<file path="src/rtl/run_ctrl_pkg.sv">
// Shared types and widths for the run_ctrl CPU run sequencer.
package run_ctrl_pkg;

   localparam int STATE_W = 3;
   localparam int CNT_W   = 32;
   localparam logic [CNT_W-1:0] CNT_MAX = '1;

   typedef enum logic [STATE_W-1:0] {
      IDLE  = 3'd0,
      CRST  = 3'd1,
      RUN   = 3'd2,
      PAUSE = 3'd3,
      STEP  = 3'd4,
      DONE  = 3'd5
   } state_t;

   function automatic logic cpu_on(input state_t s);
      return (s == RUN) || (s == STEP);
   endfunction

endpackage

</file>
<file path="src/rtl/run_ctrl_cnt.sv">
// Saturating count of CPU-enabled cycles; clr wins over inc.
module run_ctrl_cnt
   import run_ctrl_pkg::*;
(
   input  logic             clk,
   input  logic             clr,
   input  logic             inc,
   output logic [CNT_W-1:0] count
);

   always_ff @(posedge clk) begin
      if (clr) begin
         count <= '0;
      end else if (inc && (count != CNT_MAX)) begin
         count <= count + CNT_W'(1);
      end
   end

endmodule

</file>
<file path="src/rtl/run_ctrl.sv">
// CPU run sequencer: reset hold, run/pause/single-step, halt capture.
// Define RUN_CTRL_WATCHDOG_EN to end runs after MAX_CYCLES enabled cycles.
//
// state | meaning
// IDLE  | CPU held in reset, waiting for start
// CRST  | clearing run status, CPU reset held RST_CYCLES cycles
// RUN   | CPU enabled free-running
// PAUSE | CPU stopped, awaiting start (resume) or step
// STEP  | CPU enabled for a single cycle
// DONE  | run ended by halt or watchdog, status held
module run_ctrl
   import run_ctrl_pkg::*;
#(
   parameter int unsigned MAX_CYCLES = 500000,
   parameter int unsigned RST_CYCLES = 4
) (
   input  logic        clk,
   input  logic        rst,
   input  logic        start,
   input  logic        stop,
   input  logic        step,
   input  logic        is_halt,
   input  logic [15:0] ret_val,
   output logic        cpu_en,
   output logic        cpu_rst,
   output logic        done,
   output logic        timeout,
   output logic [7:0]  result,
   output logic [31:0] cycles
);

   localparam logic [31:0] RST_LOAD  = 32'(RST_CYCLES - 1);
   localparam logic [31:0] WDOG_LAST = 32'(MAX_CYCLES - 1);

   state_t      state, state_nxt;
   logic [31:0] rst_cnt;
   logic        wdog_hit;
   logic        unused_ret_hi;

   assign unused_ret_hi = ^ret_val[15:8];

`ifdef RUN_CTRL_WATCHDOG_EN
   logic timeout_q;

   // Compare uses the pre-increment count, so DONE is reached with cycles == MAX_CYCLES.
   assign wdog_hit = (cycles == WDOG_LAST);
   assign timeout  = timeout_q;

   always_ff @(posedge clk) begin
      if (rst || (state_nxt == CRST)) begin
         timeout_q <= 1'b0;
      end else if (cpu_on(state) && !is_halt && wdog_hit) begin
         timeout_q <= 1'b1;
      end
   end
`else
   logic unused_wdog;

   assign unused_wdog = ^WDOG_LAST;
   assign wdog_hit    = 1'b0;
   assign timeout     = 1'b0;
`endif

   always_comb begin
      state_nxt = state;
      case (state)
         IDLE:  if (start) state_nxt = CRST;
         CRST:  if (rst_cnt == '0) state_nxt = RUN;
         RUN, STEP: begin
            if (is_halt || wdog_hit)  state_nxt = DONE;
            else if (state == STEP)   state_nxt = PAUSE;
            else if (stop)            state_nxt = PAUSE;
         end
         PAUSE: begin
            if (start)      state_nxt = RUN;
            else if (step)  state_nxt = STEP;
         end
         DONE:  if (start) state_nxt = CRST;
         default: state_nxt = IDLE;
      endcase
   end

   always_ff @(posedge clk) begin
      if (rst) begin
         state   <= IDLE;
         cpu_en  <= 1'b0;
         cpu_rst <= 1'b1;
         done    <= 1'b0;
         result  <= '0;
         rst_cnt <= RST_LOAD;
      end else begin
         state   <= state_nxt;
         cpu_en  <= cpu_on(state_nxt);
         cpu_rst <= (state_nxt == IDLE) || (state_nxt == CRST);
         done    <= (state_nxt == DONE);
         if (state != CRST) begin
            rst_cnt <= RST_LOAD;
         end else if (rst_cnt != '0) begin
            rst_cnt <= rst_cnt - 32'd1;
         end
         if (state_nxt == CRST) begin
            result <= '0;
         end else if (cpu_on(state) && is_halt) begin
            result <= ret_val[7:0];
         end
      end
   end

   run_ctrl_cnt u_cnt (
      .clk   (clk),
      .clr   (rst || (state_nxt == CRST)),
      .inc   (cpu_en),
      .count (cycles)
   );

endmodule

</file>
<file path="config.mk">
export PLATFORM = asap7
export DESIGN_NAME = run_ctrl
export DESIGN_NICKNAME = d
export VERILOG_FILES = /design/src/rtl/run_ctrl_pkg.sv /design/src/rtl/run_ctrl_cnt.sv /design/src/rtl/run_ctrl.sv
export SDC_FILE = /design/constraint.sdc
export NUM_CORES = 1
export LEC_CHECK = 0
export ABC_AREA = 1
export BUFFER_PORTS_ARGS = -buffer_cell BUFx4_ASAP7_75t_R
export CAP_MARGIN = 20
export CORE_UTILIZATION = 53
export CORNER = WC
export CTS_BUF_LIST = BUFx8_ASAP7_75t_R BUFx16f_ASAP7_75t_R
export DETAILED_ROUTE_END_ITERATION = 16
export PLACE_DENSITY_LB_ADDON = 0.25
export SYNTH_ARGS = -nofsm -noshare
export SYNTH_HDL_FRONTEND = slang
export SYNTH_HIERARCHICAL = 1
export SYNTH_MINIMUM_KEEP_SIZE = 0
export SYNTH_SLANG_ARGS = --single-unit
</file>
<file path="constraint.sdc">
# times in ps, capacitances in fF
create_clock -name clk -period 670 [get_ports clk]
set_clock_uncertainty 20 [all_clocks]
set_input_delay 0 -clock clk [delete_from_list [all_inputs] [get_ports clk]]
set_output_delay 0 -clock clk [all_outputs]
set_load 1 [all_outputs]
</file>
# Word-level counts from Yosys, hierarchy flattened
# Cells that the tools add are included.
[word_totals] ff_bits=78 word_cells=42 out_inout_bits=44 input_bits=22
[op_classes] muxes=8 addsub=2 n_reduce_logical=14 n_eq_ne=11
[op_table] cell="32-bit by 1-bit adder with 32-bit output (second input constant)" n=1
[op_table] cell="32-bit logical NOT" n=1
[op_table] cell="32-bit != test (second input constant)" n=1
[op_table] cell="32-bit nonzero test" n=1
[op_table] cell="32-bit by 1-bit subtractor with 32-bit output (second input constant)" n=1
[op_table] cell="3-bit two-way mux" n=7
[op_table] cell="3-bit == test (second input constant)" n=4
[op_table] cell="3-bit one-hot mux with 4 select lines" n=1
[op_table] cell="3-bit by 2-bit == test with 1-bit output (second input constant)" n=3
[op_table] cell="2-bit OR reduction" n=4
[op_table] cell="3-bit by 1-bit == test with 1-bit output (second input constant)" n=2
[op_table] cell="3-bit logical NOT" n=2
[op_table] cell="1-bit logical OR" n=4
[op_table] cell="3-bit by 1-bit != test with 1-bit output (second input constant)" n=1
[op_table] cell="1-bit logical AND" n=2

# Logic depth before layout (Yosys ltp)
# Gate-level depths: netlist (run 1).
[logic_depth] word_depth=6 ltp_mapped=13 mapped_depth_nobuf=11

# Hierarchy
# The synthesis (run 1) kept the hierarchy.
[by_module_without_submodules] mod="run_ctrl" n_inst=1 cells_per_inst=290 seq_area_each_um2=13.414 area_each_um2=36.377
[by_module_without_submodules] mod="run_ctrl_cnt" n_inst=1 cells_per_inst=309 seq_area_each_um2=9.331 area_each_um2=34.905

# Least setup slack after synthesis (run 1)
# OpenSTA, ideal clock, no wires.
[synth_timing] kind="register -> register" from="register rst_cnt[6]" to="register u_cnt.count[25]" synth_period_minus_slack_ps=637.6 stages_incl_launch_ff=14 setup_slack_ps=32.4 path_buffers=2 t_arrival_ps=587.6 setup_ps=30.0 t_required_ps=620.0 path_cell_list="DFFHQNx1 > NAND2x1 > NOR2x1 > NAND2x2 > NOR2x2 > NAND2x2 > NAND2x1 > NAND3x2 > AND2x2 > BUFx4f > INVx1 > BUFx2 > OAI21x1 > NOR2x2"
[synth_via] elab_chain_len=5
[synth_lines] item="start, declared" line_no="run_ctrl.sv:36" rtl="logic [31:0] rst_cnt;"
[synth_lines] item="start signal, assigned" line_no="run_ctrl.sv:99" rtl="rst_cnt <= rst_cnt - 32'd1;"
[synth_lines] item="32-bit logical NOT" line_no="run_ctrl.sv:68" rtl="CRST: if (rst_cnt == '0) state_nxt = RUN;"
[synth_lines] item="3-bit two-way mux" line_no="run_ctrl.sv:68"
[synth_lines] item="3-bit one-hot mux with 4 select lines" line_no="run_ctrl.sv:66" rtl="case (state)"
[synth_lines] item="3-bit by 1-bit == test with 1-bit output" line_no="run_ctrl.sv:111" rtl=".clr (rst || (state_nxt == CRST)),"
[synth_lines] item="1-bit logical OR" line_no="run_ctrl.sv:111"
[synth_lines] item="end signal, assigned" line_no="run_ctrl_cnt.sv:15" rtl="count <= count + CNT_W'(1);"
[synth_lines] item="end, declared" line_no="run_ctrl_cnt.sv:8" rtl="output logic [CNT_W-1:0] count"
# Every way passes these cells.
# A chain may end at the register's enable or synchronous reset.

# Worst setup path in the final report (run 1)
[layout_timing] from="register state[1]" to="register u_cnt.count[4]"
[layout_via] elab_chain_len=6 word_cells_on_any_way=18 classes_between="eq/ne (6); mux (8); reduce/logical (4)"
[layout_lines] item="start, declared" line_no="run_ctrl.sv:35" rtl="state_t state, state_nxt;"
[layout_lines] item="start signal, assigned" line_no="run_ctrl.sv:92" rtl="state <= state_nxt;"
[layout_lines] item="3-bit == test or 3-bit two-way mux (tied branches)" line_no="run_ctrl.sv:66, run_ctrl.sv:71, run_ctrl.sv:72"
[layout_lines] item="3-bit two-way mux" line_no="run_ctrl.sv:71" rtl="else if (state == STEP) state_nxt = PAUSE;"
[layout_lines] item="3-bit two-way mux" line_no="run_ctrl.sv:70" rtl="if (is_halt || wdog_hit) state_nxt = DONE;"
[layout_lines] item="3-bit one-hot mux with 4 select lines (*)" line_no="run_ctrl.sv:66"
[layout_lines] item="3-bit by 1-bit == test with 1-bit output (*)" line_no="run_ctrl.sv:111"
[layout_lines] item="1-bit logical OR (*)" line_no="run_ctrl.sv:111"
# Mark *: on every way between the ends. The rest lies on a longest branch, timed or not.

==> flow_metrics.env, run 1 <==
export IMPL_io_pins=66
export IMPL_synth_simple_area_share_pct=38.5
export IMPL_max_cap_viol_count=0
export IMPL_drt_total_wl_mm=1.26
export IMPL_async_reset_ff_share_pct=0
export IMPL_seqCellArea_um2=22.7
export IMPL_worstPathArrival_ps=628
export IMPL_min_period_ps=594
export IMPL_yosysSeqAreaShare_pct=31.9
export IMPL_grt_m4_usage_pct=2.97
export IMPL_critical_path_startpoint="state[1]$_SDFF_PP0_"
export IMPL_worstPathRequired_ps=705
export IMPL_cts_tree="built"
export IMPL_synthAdderAreaFrac_pct=0
export IMPL_final_max_slew_viol_count=0
export IMPL_leakage_uw=1.11
export IMPL_tightest_slew_ps=261
export IMPL_clock_sinks=78
export IMPL_dieArea_um2=185
export IMPL_syn_area_um2=71.3
export IMPL_crit_chain="INVx1, OR3x2, NAND2x2, NAND2x2, AOI21x1, AOI21x1, AND2x2, INVx2, BUFx2, OAI21x1, AOI21x1"
export IMPL_cts_buffer_depth=2
export IMPL_peakVddDrop_mv=1.46
export IMPL_synth_xor_xnor_area_share_pct=0.450
export IMPL_path_clk_slew_ps=25
export IMPL_cts_resized=0
export IMPL_vias=4880
export IMPL_syn_avg_cell_area_um2=0.119
export IMPL_hp_start="start"
export IMPL_holdWs_ps=2.98
export IMPL_intPower_uw=166
export IMPL_post_route_drc_count=0
export IMPL_ys_types=33
export IMPL_multi_input_area_um2=42.2
export IMPL_synthTopCellsByArea="DFFHQNx1 32%, NOR2x1 11%, NAND2x1 10%"
export IMPL_yosysTopAreaCell="DFFHQNx1"
export IMPL_area_growth_syn_to_layout_pct=16.2
export IMPL_grt_max_degree=18
export IMPL_viasPerCell=6.31
export IMPL_hold_viol=0
export IMPL_core_area_um2=131
export IMPL_place_worst_setup_slack_ps=83.5
export IMPL_synth_seq_cells=78
export IMPL_hp_class="input port to flip-flop"
export IMPL_timing_critical_path_mode_cell="AOI21x1"
export IMPL_critPathCaptureType="flip-flop"
export IMPL_path_buf_inv=3
export IMPL_cts_root_buf="BUFx8"
export IMPL_crit_fanout=11
export IMPL_crit_family="simple AND/OR/NAND/NOR gates"
export IMPL_slowest_delay_ps=98
export IMPL_synth_nets=621
export IMPL_drive_above_1_share_pct=30.0
export IMPL_routedWlPerCell_um=1.64
export IMPL_drtAntennaViolNets=0
export IMPL_grt_use_m2_pct=19.5
export IMPL_drt_iter0_markers=42
export IMPL_die_y_um=13.6
export IMPL_synth_ff_type="DFFHQNx1"
export IMPL_netlist_top_cells_count="93 x NOR2x1, 83 x INVx1, 82 x NAND2x1"
export IMPL_die_w_um=13.6
export IMPL_hpwlAfterDp_um=962
export IMPL_synth_compound_area_share_pct=20.3
export IMPL_synth_warnings=33
export IMPL_layout_setup_ws_ps=76.1
export IMPL_relSlewSlack_pct=18.4
export IMPL_worstSetupStartpointType="flip-flop"
export IMPL_grt_usage_pct=8.95
export IMPL_io_buffers=56
export IMPL_grt_use_m3_pct=18.2
export IMPL_diodes=0
export IMPL_swShare_pct=23.2
export IMPL_synth_comb_area_leader="simple AND/OR/NAND/NOR gates"
export IMPL_initial_utilization_pct=54.4
export IMPL_worst_setup_path_type="flip-flop to flip-flop"
export IMPL_fin_setup_tns_ps=0
export IMPL_p_comb_share_pct=7.9
export IMPL_power_switching_uw=50.4
export IMPL_yosysMostFrequentCell="NOR2x1"
export IMPL_overflow=0
export IMPL_gp_congestion=0.546
export IMPL_setup_viol=0
export IMPL_cts_max_level=3
export IMPL_clock_latency_ps=77
export IMPL_cpMaxStageDelayCell="DFFHQNx1"
export IMPL_dr_pass1_iters=3
export IMPL_post_route_util_pct=63.2
export IMPL_rsz0062_at_grt="false"
export IMPL_nNetsFinal=706
export IMPL_grt_pass1_vias=4759
export IMPL_cts_buffers=9
export IMPL_synthCells=599
export IMPL_synth_top_area_share_pct=31.9
export IMPL_pwr_share_seq_pct=50.5
export IMPL_clkPwrFrac_pct=41.5
export IMPL_clock_fmax_ghz=1.68
export IMPL_run_status="finished, final reports clean"
export IMPL_n_fill_cell=703
export IMPL_rows=42
export IMPL_grt_pass1_wl_mm=2.14
export IMPL_grt_busiest_layer="M2"
export IMPL_timing_rr_start="state[1]$_SDFF_PP0_"
export IMPL_min_period_over_period_pct=88.6
export IMPL_power_per_cell_area_mw_per_mm2=2620
[state kept, by name (all words and copies together) (netlist names)]
signal       flops
u_cnt/count     32
cpu_rst          1
result           8
done             1
state            3
cpu_en           1
rst_cnt         32
[per-stage QoR]
step                      std cells  total power, uW  area, um^2
final                           773              217        82.8
after CTS                       773              218        82.8
after global placement          721              129        77.7
after global routing            773              223        82.8
after floorplan                 599              126        71.3
after detailed placement        721              129        77.7
[cells by family (layout without fill, tap and decap cells)]
group | after synthesis | after routing
compound gates | 124 | 124
xor+xnor | 2 | 2
buf+inv | 113 | 203
flops | 78 | 78
other cells | 1 | 1
simple gates | 281 | 281
[worst reg2reg max path: cells and delay by family, from the launching register on]
family	cells	stage delay, ps
AND/OR/NAND/NOR	4	202
buffers and inverters	3	137
AO/OA/AOI/OAI	4	116
flip-flops	1	98
[layout by cell type, fill, tap and decap left out, drive strengths merged, types with 2 or more instances in the layout]
| master | instances |
|---|---|
| NAND2 | 92 |
| OR3 | 6 |
| AND2 | 30 |
| OR2 | 6 |
| OA211 | 13 |
| OA21 | 11 |
| BUF | 111 |
| AOI21 | 42 |
| DFFHQN | 78 |
| INV | 92 |
| XOR2 | 2 |
| NOR3 | 11 |
| AOI211 | 9 |
| AND3 | 21 |
| NAND3 | 8 |
| AO21 | 14 |
| OAI21 | 34 |
| NOR2 | 105 |
[timing repair]
item,in CTS,in global routing
hold endpoints to repair,15,0
endpoints found under the setup margin,0,0
hold buffers,36,0
setup buffers,0,0
[worst paths after layout]
kind,to,slack (ps),cells past startpoint
min reg2reg,u_cnt/count[26]$_SDFFE_PP0P_,66,1
min,state[2]$_SDFF_PP0_,3,5
max,u_cnt/count[4]$_SDFFE_PP0P_,76,11
max reg2reg,u_cnt/count[4]$_SDFFE_PP0P_,76,11
[power by group through the flow]
stage | clock [uW] | sequential, uW | combinational, uW
4_1_cts | 91.3 | 110 | 17.2
3_3_place_gp | 0 | 113 | 15.6
3_5_place_dp | 0 | 114 | 15.7
6_report | 90.2 | 110 | 17.3
5_1_grt | 95.0 | 110 | 18.2
2_1_floorplan | 0 | 113 | 12.5
[layer usage]
layer / routed length, um / vias to the layer above
M6: 0 / 0
M7: 0 / -
M1: - / 2051
M4: 104 / 44
M2: 498 / 2595
M3: 623 / 190
M5: 37 / 0
[final cells by class]
class	count	area share, %
multi-input cells	407	51.0
flip-flops and latches	78	27.5
repair buffers	100	10.9
inverters	87	4.68
well taps	84	2.96
clock buffers	11	2.50
clock inverters	5	0.440
tie cells	1	0.0528
No activity file was read; power rests on OpenSTA's default activity.
==> run 2: changes to the inputs <==
Settings changed: ABC_AREA 1 to not set.
==> flow_metrics.env, run 2 <==
export IMPL_netlist_top_cells_count="78 x DFFHQNx1, 57 x INVx1, 33 x AO21x1"
export IMPL_synth_xor_xnor_area_share_pct=2.37
export IMPL_initial_utilization_pct=54.3
export IMPL_seqCellArea_um2=22.7
export IMPL_tightest_slew_ps=241
export IMPL_placed_cell_area_um2=65.9
export IMPL_critPathCaptureType="flip-flop"
export IMPL_cts_buffer_depth=2
export IMPL_syn_avg_cell_area_um2=0.131
export IMPL_io_buffers=56
export IMPL_cts_tree="built"
export IMPL_final_cell_area_um2=70.2
export IMPL_mostFrequentLayoutCells="78 x DFFHQNx1, 58 x INVx1, 56 x BUFx4"
export IMPL_rows=39
export IMPL_worstPathRequired_ps=704
export IMPL_overflow=0
export IMPL_async_reset_ff_share_pct=0
export IMPL_synth_compound_area_share_pct=21.9
export IMPL_relSlewSlack_pct=24.7
export IMPL_die_y_um=12.7
export IMPL_viasPerCell=7.16
export IMPL_multi_input_area_um2=31.8
export IMPL_yosysMostFrequentCell="DFFHQNx1"
export IMPL_cts_root_buf="BUFx8"
export IMPL_worst_setup_path_type="flip-flop to flip-flop"
export IMPL_die_w_um=12.7
export IMPL_gp_congestion=0.537
export IMPL_dr_pass1_iters=4
export IMPL_hpwlAfterDp_um=800
export IMPL_dieArea_um2=162
export IMPL_cts_resized=0
export IMPL_drt_iter0_markers=106
export IMPL_post_route_util_pct=62.7
export IMPL_clock_sinks=78
export IMPL_drt_total_wl_mm=1.10
export IMPL_n_fill_cell=592
export IMPL_cts_buffers=9
export IMPL_ys_types=37
export IMPL_min_period_ps=619
export IMPL_routedWlPerCell_um=1.80
export IMPL_syn_area_um2=60.8
export IMPL_max_cap_viol_count=0
export IMPL_power_per_cell_area_mw_per_mm2=3110
export IMPL_run_status="finished, final reports clean"
export IMPL_synth_seq_cells=78
export IMPL_clock_fmax_ghz=1.62
export IMPL_rsz0062_at_grt="false"
export IMPL_io_pins=66
export IMPL_grt_usage_pct=8.38
export IMPL_layout_commonest_cell="DFFHQNx1"
export IMPL_area_growth_syn_to_layout_pct=15.4
export IMPL_clock_latency_ps=76
export IMPL_hold_viol=0
export IMPL_hp_class="input port to flip-flop"
export IMPL_crit_fanout=9
export IMPL_leakage_uw=1.03
export IMPL_fin_setup_tns_ps=0
export IMPL_synth_simple_area_share_pct=28.1
export IMPL_final_max_slew_viol_count=0
export IMPL_core_area_um2=112
export IMPL_grt_pass1_vias=4025
export IMPL_drtAntennaViolNets=0
export IMPL_grt_max_degree=21
export IMPL_drive_above_1_share_pct=37.0
export IMPL_diodes=0
export IMPL_synth_comb_area_leader="simple AND/OR/NAND/NOR gates"
export IMPL_synthTopCellsByArea="DFFHQNx1 37%, AO21x1 4.7%, AOI21x1 4.2%"
export IMPL_worstSetupStartpointType="flip-flop"
export IMPL_synthAdderAreaFrac_pct=0
export IMPL_grt_pass1_wl_mm=1.83
export IMPL_yosysTopAreaCell="DFFHQNx1"
export IMPL_synth_top_area_share_pct=37.4
export IMPL_synth_warnings=33
export IMPL_cts_max_level=3
export IMPL_post_route_drc_count=0
export IMPL_worstPathArrival_ps=653
export IMPL_min_period_over_period_pct=92.4
export IMPL_setup_viol=0
export IMPL_synth_ff_type="DFFHQNx1"
export IMPL_synthCells=466
export IMPL_synth_nets=488
export IMPL_power_total_uw=218
export IMPL_yosysSeqAreaShare_pct=37.4
export IMPL_vias=4390
export IMPL_path_clk_slew_ps=24
export IMPL_nNetsFinal=552
export IMPL_largestRegisters="rst_cnt x32, u_cnt/count x32, result x8"
export IMPL_peakVddDrop_mv=1.57
[run 2: cell count changes after synthesis, moves of 9 or more]
cell     delta
AND4x1     +13
AND4x2      +9
AO21x1     +19
AOI21x1    -20
BUFx6f     +12
INVx1      -26
NAND2x1    -65
NAND2x2    -10
NOR2x1     -77
NOR2x2     -12
OAI21x1    -25
OR3x1      +10
OR4x1      +16
[run 2: repair_timing]
action / CTS / global route
endpoints found under the hold margin: 13 / 0
setup buffers: 0 / 0
hold buffers: 21 / 0
[run 2: cell families after synthesis]
family / after synthesis
buffers and inverters: 92
AND/OR/NAND/NOR: 172
XOR/XNOR: 9
other: 1
AO/OA/AOI/OAI: 114
flip-flops: 78
[run 2: routing by layer]
metal | share of wire, % | vias up | wire, um | global-route usage [%]
M7 | 0 | - | 0 | 0
M6 | 0 | 0 | 0 | 0
M5 | 3.0 | 0 | 33 | 2.67
M4 | 7.3 | 47 | 80 | 2.05
M3 | 48 | 215 | 528 | 15.7
M2 | 42 | 2367 | 460 | 20.7
M1 | - | 1761 | - | -
[run 2: area by class of cell]
class                   instances  share of cell area (%)
well taps                      78                    3.24
tie cells                       1                  0.0623
flip-flops and latches         78                    32.4
clock buffers                  14                    3.70
multi-input cells             295                    45.3
clock inverters                 2                   0.166
inverters                      57                    3.55
repair buffers                 88                    11.5
[run 2: power by group]
| part | total [uW] | internal, uW | switching, uW |
|---|---|---|---|
| registers | 110 | 109 | 0.476 |
| logic | 10.5 | 4.50 | 5.19 |
| clock network | 98.2 | 59.8 | 38.3 |
| total | 218 | 173 | 44.0 |
[run 2: metrics by stage]
stage	setup WS (ps)	cells	hold WS (ps)
2_1_floorplan	38.7	466	-25.2
3_3_place_gp	64.1	576	14.6
3_5_place_dp	55.1	576	14.8
4_1_cts	55.4	613	4.36
5_1_grt	27.1	613	6.25
6_report	50.9	613	6.23
[run 2: worst paths after layout]
check | from | to | slack (ps) | depth (start not counted)
max | rst_cnt[28]$_SDFFE_PP0P_ | u_cnt/count[31]$_SDFFE_PP0P_ | 51 | 8
min | rst | state[0]$_SDFF_PP0_ | 6 | 5
max reg2reg | rst_cnt[28]$_SDFFE_PP0P_ | u_cnt/count[31]$_SDFFE_PP0P_ | 51 | 8
min reg2reg | rst_cnt[31]$_SDFFE_PP0P_ | rst_cnt[31]$_SDFFE_PP0P_ | 57 | 1
[run 2: worst max-delay path: stages (launching register included)]
cell and delay, ps:
DFFHQNx1 100, AND4x1 71, AND3x1 73, AND4x2 74, OA31x2 61, INVx1 34, OR5x1 76, OR4x2 73
OAI21x1 14
==> run 3: changes to the inputs <==
Settings changed: PLACE_DENSITY_LB_ADDON 0.25 to 0.15.
==> flow_metrics.env, run 3 (same netlist as run 2, synthesis figures left out) <==
export IMPL_run_status="finished, final reports clean"
export IMPL_worstPathArrival_ps=666
export IMPL_dieArea_um2=162
export IMPL_wl_m2_um=461
export IMPL_final_max_slew_viol_count=0
export IMPL_cpMaxStageDelayCell="INVx1"
export IMPL_worstSetupStartpointType="flip-flop"
export IMPL_fin_setup_tns_ps=0
export IMPL_crit_chain="AND4x1, AND2x6, AND4x2, OA31x2, INVx1, INVx1, AND3x1"
export IMPL_largestRegisters="rst_cnt x32, u_cnt/count x32, result x8"
export IMPL_timing_rr_start="rst_cnt[1]$_SDFFE_PP1P_"
export IMPL_grt_max_degree=21
export IMPL_layout_commonest_cell="DFFHQNx1"
export IMPL_setup_viol=0
export IMPL_path_clk_slew_ps=24
export IMPL_power_per_cell_area_mw_per_mm2=2990
export IMPL_die_y_um=12.7
export IMPL_grt_usage_pct=8.43
export IMPL_min_to="done$_SDFF_PP0_"
export IMPL_core_area_um2=112
export IMPL_viasPerCell=6.99
export IMPL_r2r_slack_ps=39
export IMPL_clock_latency_ps=76
export IMPL_cts_root_buf="BUFx8"
export IMPL_timing_critical_path_mode_cell="INVx1"
export IMPL_mostFrequentLayoutCells="78 x DFFHQNx1, 57 x INVx1, 56 x BUFx4"
export IMPL_rows=39
export IMPL_gp_congestion=0.522
export IMPL_r2r_cells=7
export IMPL_cts_max_level=3
export IMPL_post_route_drc_count=0
export IMPL_crit_fanout=17
export IMPL_hpwlAfterDp_um=816
export IMPL_die_w_um=12.7
export IMPL_tightest_slew_ps=245
export IMPL_grt_pass1_vias=4135
export IMPL_io_pins=66
export IMPL_cts_buffer_depth=2
export IMPL_vias=4300
export IMPL_crit_cells=7
export IMPL_drt_iter0_markers=125
export IMPL_peakVddDrop_mv=2.51
export IMPL_relSlewSlack_pct=23.3
export IMPL_grt_pass1_wl_mm=1.82
export IMPL_initial_utilization_pct=54.3
export IMPL_diodes=0
export IMPL_cts_tree="built"
export IMPL_clock_sinks=78
export IMPL_whs_path_depth=5
export IMPL_routedWlPerCell_um=1.77
export IMPL_max_cap_viol_count=0
export IMPL_min_period_over_period_pct=94.2
export IMPL_wl_m4_um=65
export IMPL_cts_buffers=9
export IMPL_ctsHoldBuffers=21
export IMPL_worst_setup_path_type="flip-flop to flip-flop"
export IMPL_rsz0062_at_grt="false"
export IMPL_worstPathRequired_ps=705
export IMPL_cts_resized=0
export IMPL_dr_pass1_iters=2
export IMPL_critical_path_startpoint="rst_cnt[1]$_SDFFE_PP1P_"
export IMPL_hp_class="input port to flip-flop"
export IMPL_min_period_ps=631
export IMPL_drtAntennaViolNets=0
export IMPL_io_buffers=56
export IMPL_drt_total_wl_mm=1.09
export IMPL_postCtsSetupBuffers=0
export IMPL_drive_above_1_share_pct=37.4
export IMPL_critPathCaptureType="flip-flop"
export IMPL_hp_start="rst"
export IMPL_worst_r2r_endpoint="u_cnt/count[30]$_SDFFE_PP0P_"
export IMPL_slowest_delay_ps=109
export IMPL_nNetsFinal=554
export IMPL_dr_wl_m3_um=526
export IMPL_post_route_util_pct=62.5
export IMPL_crit_family="simple AND/OR/NAND/NOR gates"
export IMPL_area_growth_syn_to_layout_pct=15.0
export IMPL_clock_fmax_ghz=1.58
export IMPL_path_buf_inv=2
export IMPL_overflow=0
export IMPL_leakage_uw=1.02
export IMPL_hold_viol=0
-- run 3: how the worst max path moves through the flow --
stage | end | slack (ps)
4_1_cts | u_cnt/count[30]$_SDFFE_PP0P_ | 43
6_report | u_cnt/count[30]$_SDFFE_PP0P_ | 39
5_1_grt | u_cnt/count[26]$_SDFFE_PP0P_ | 18
3_3_place_gp | u_cnt/count[9]$_SDFFE_PP0P_ | 49
3_5_place_dp | u_cnt/count[13]$_SDFFE_PP0P_ | 42
2_1_floorplan | u_cnt/count[31]$_SDFFE_PP0P_ | 39
-- run 3: stage by stage --
stage	instance area [um^2]	power [uW]	cells	worst slack, ps	hold slack [ps]
after floorplan	60.8	120	466	38.7	-25.2
after global placement	66.0	122	578	48.7	14.7
after detailed placement	66.0	122	578	41.5	14.5
after CTS	70.0	210	615	43.1	2.97
after global routing	70.0	214	615	18.4	5.56
final	70.0	209	615	38.6	6.92
-- run 3: power breakdown --
group / total, uW / switching (uW) / internal [uW]
clock network: 89.1 / 39.5 / 49.5
logic: 10.4 / 5.17 / 4.43
registers: 110 / 0.487 / 109
-- run 3: layer usage --
metal | global-route usage, % | share of wire [%] | vias up
M1 | - | - | 1765
M2 | 19.5 | 42 | 2302
M3 | 16.6 | 48 | 188
M4 | 1.95 | 6.0 | 45
M5 | 3.25 | 3.5 | 0
M6 | 0 | 0 | 0
M7 | 0 | 0 | -
-- run 3: cell type report --
class / count / area (um^2)
clock buffers: 11 / 2.07
flip-flops and latches: 78 / 22.7
tie cells: 1 / 0.0437
multi-input cells: 295 / 31.8
clock inverters: 5 / 0.350
well taps: 78 / 2.27
inverters: 57 / 2.49
fillers: 596 / 42.0
repair buffers: 90 / 8.19
-- run 3: tightest hold or removal path: cells and delay by family --
kind                   cells  cell delay, ps
AND/OR/NAND/NOR            1              18
buffers and inverters      4             105
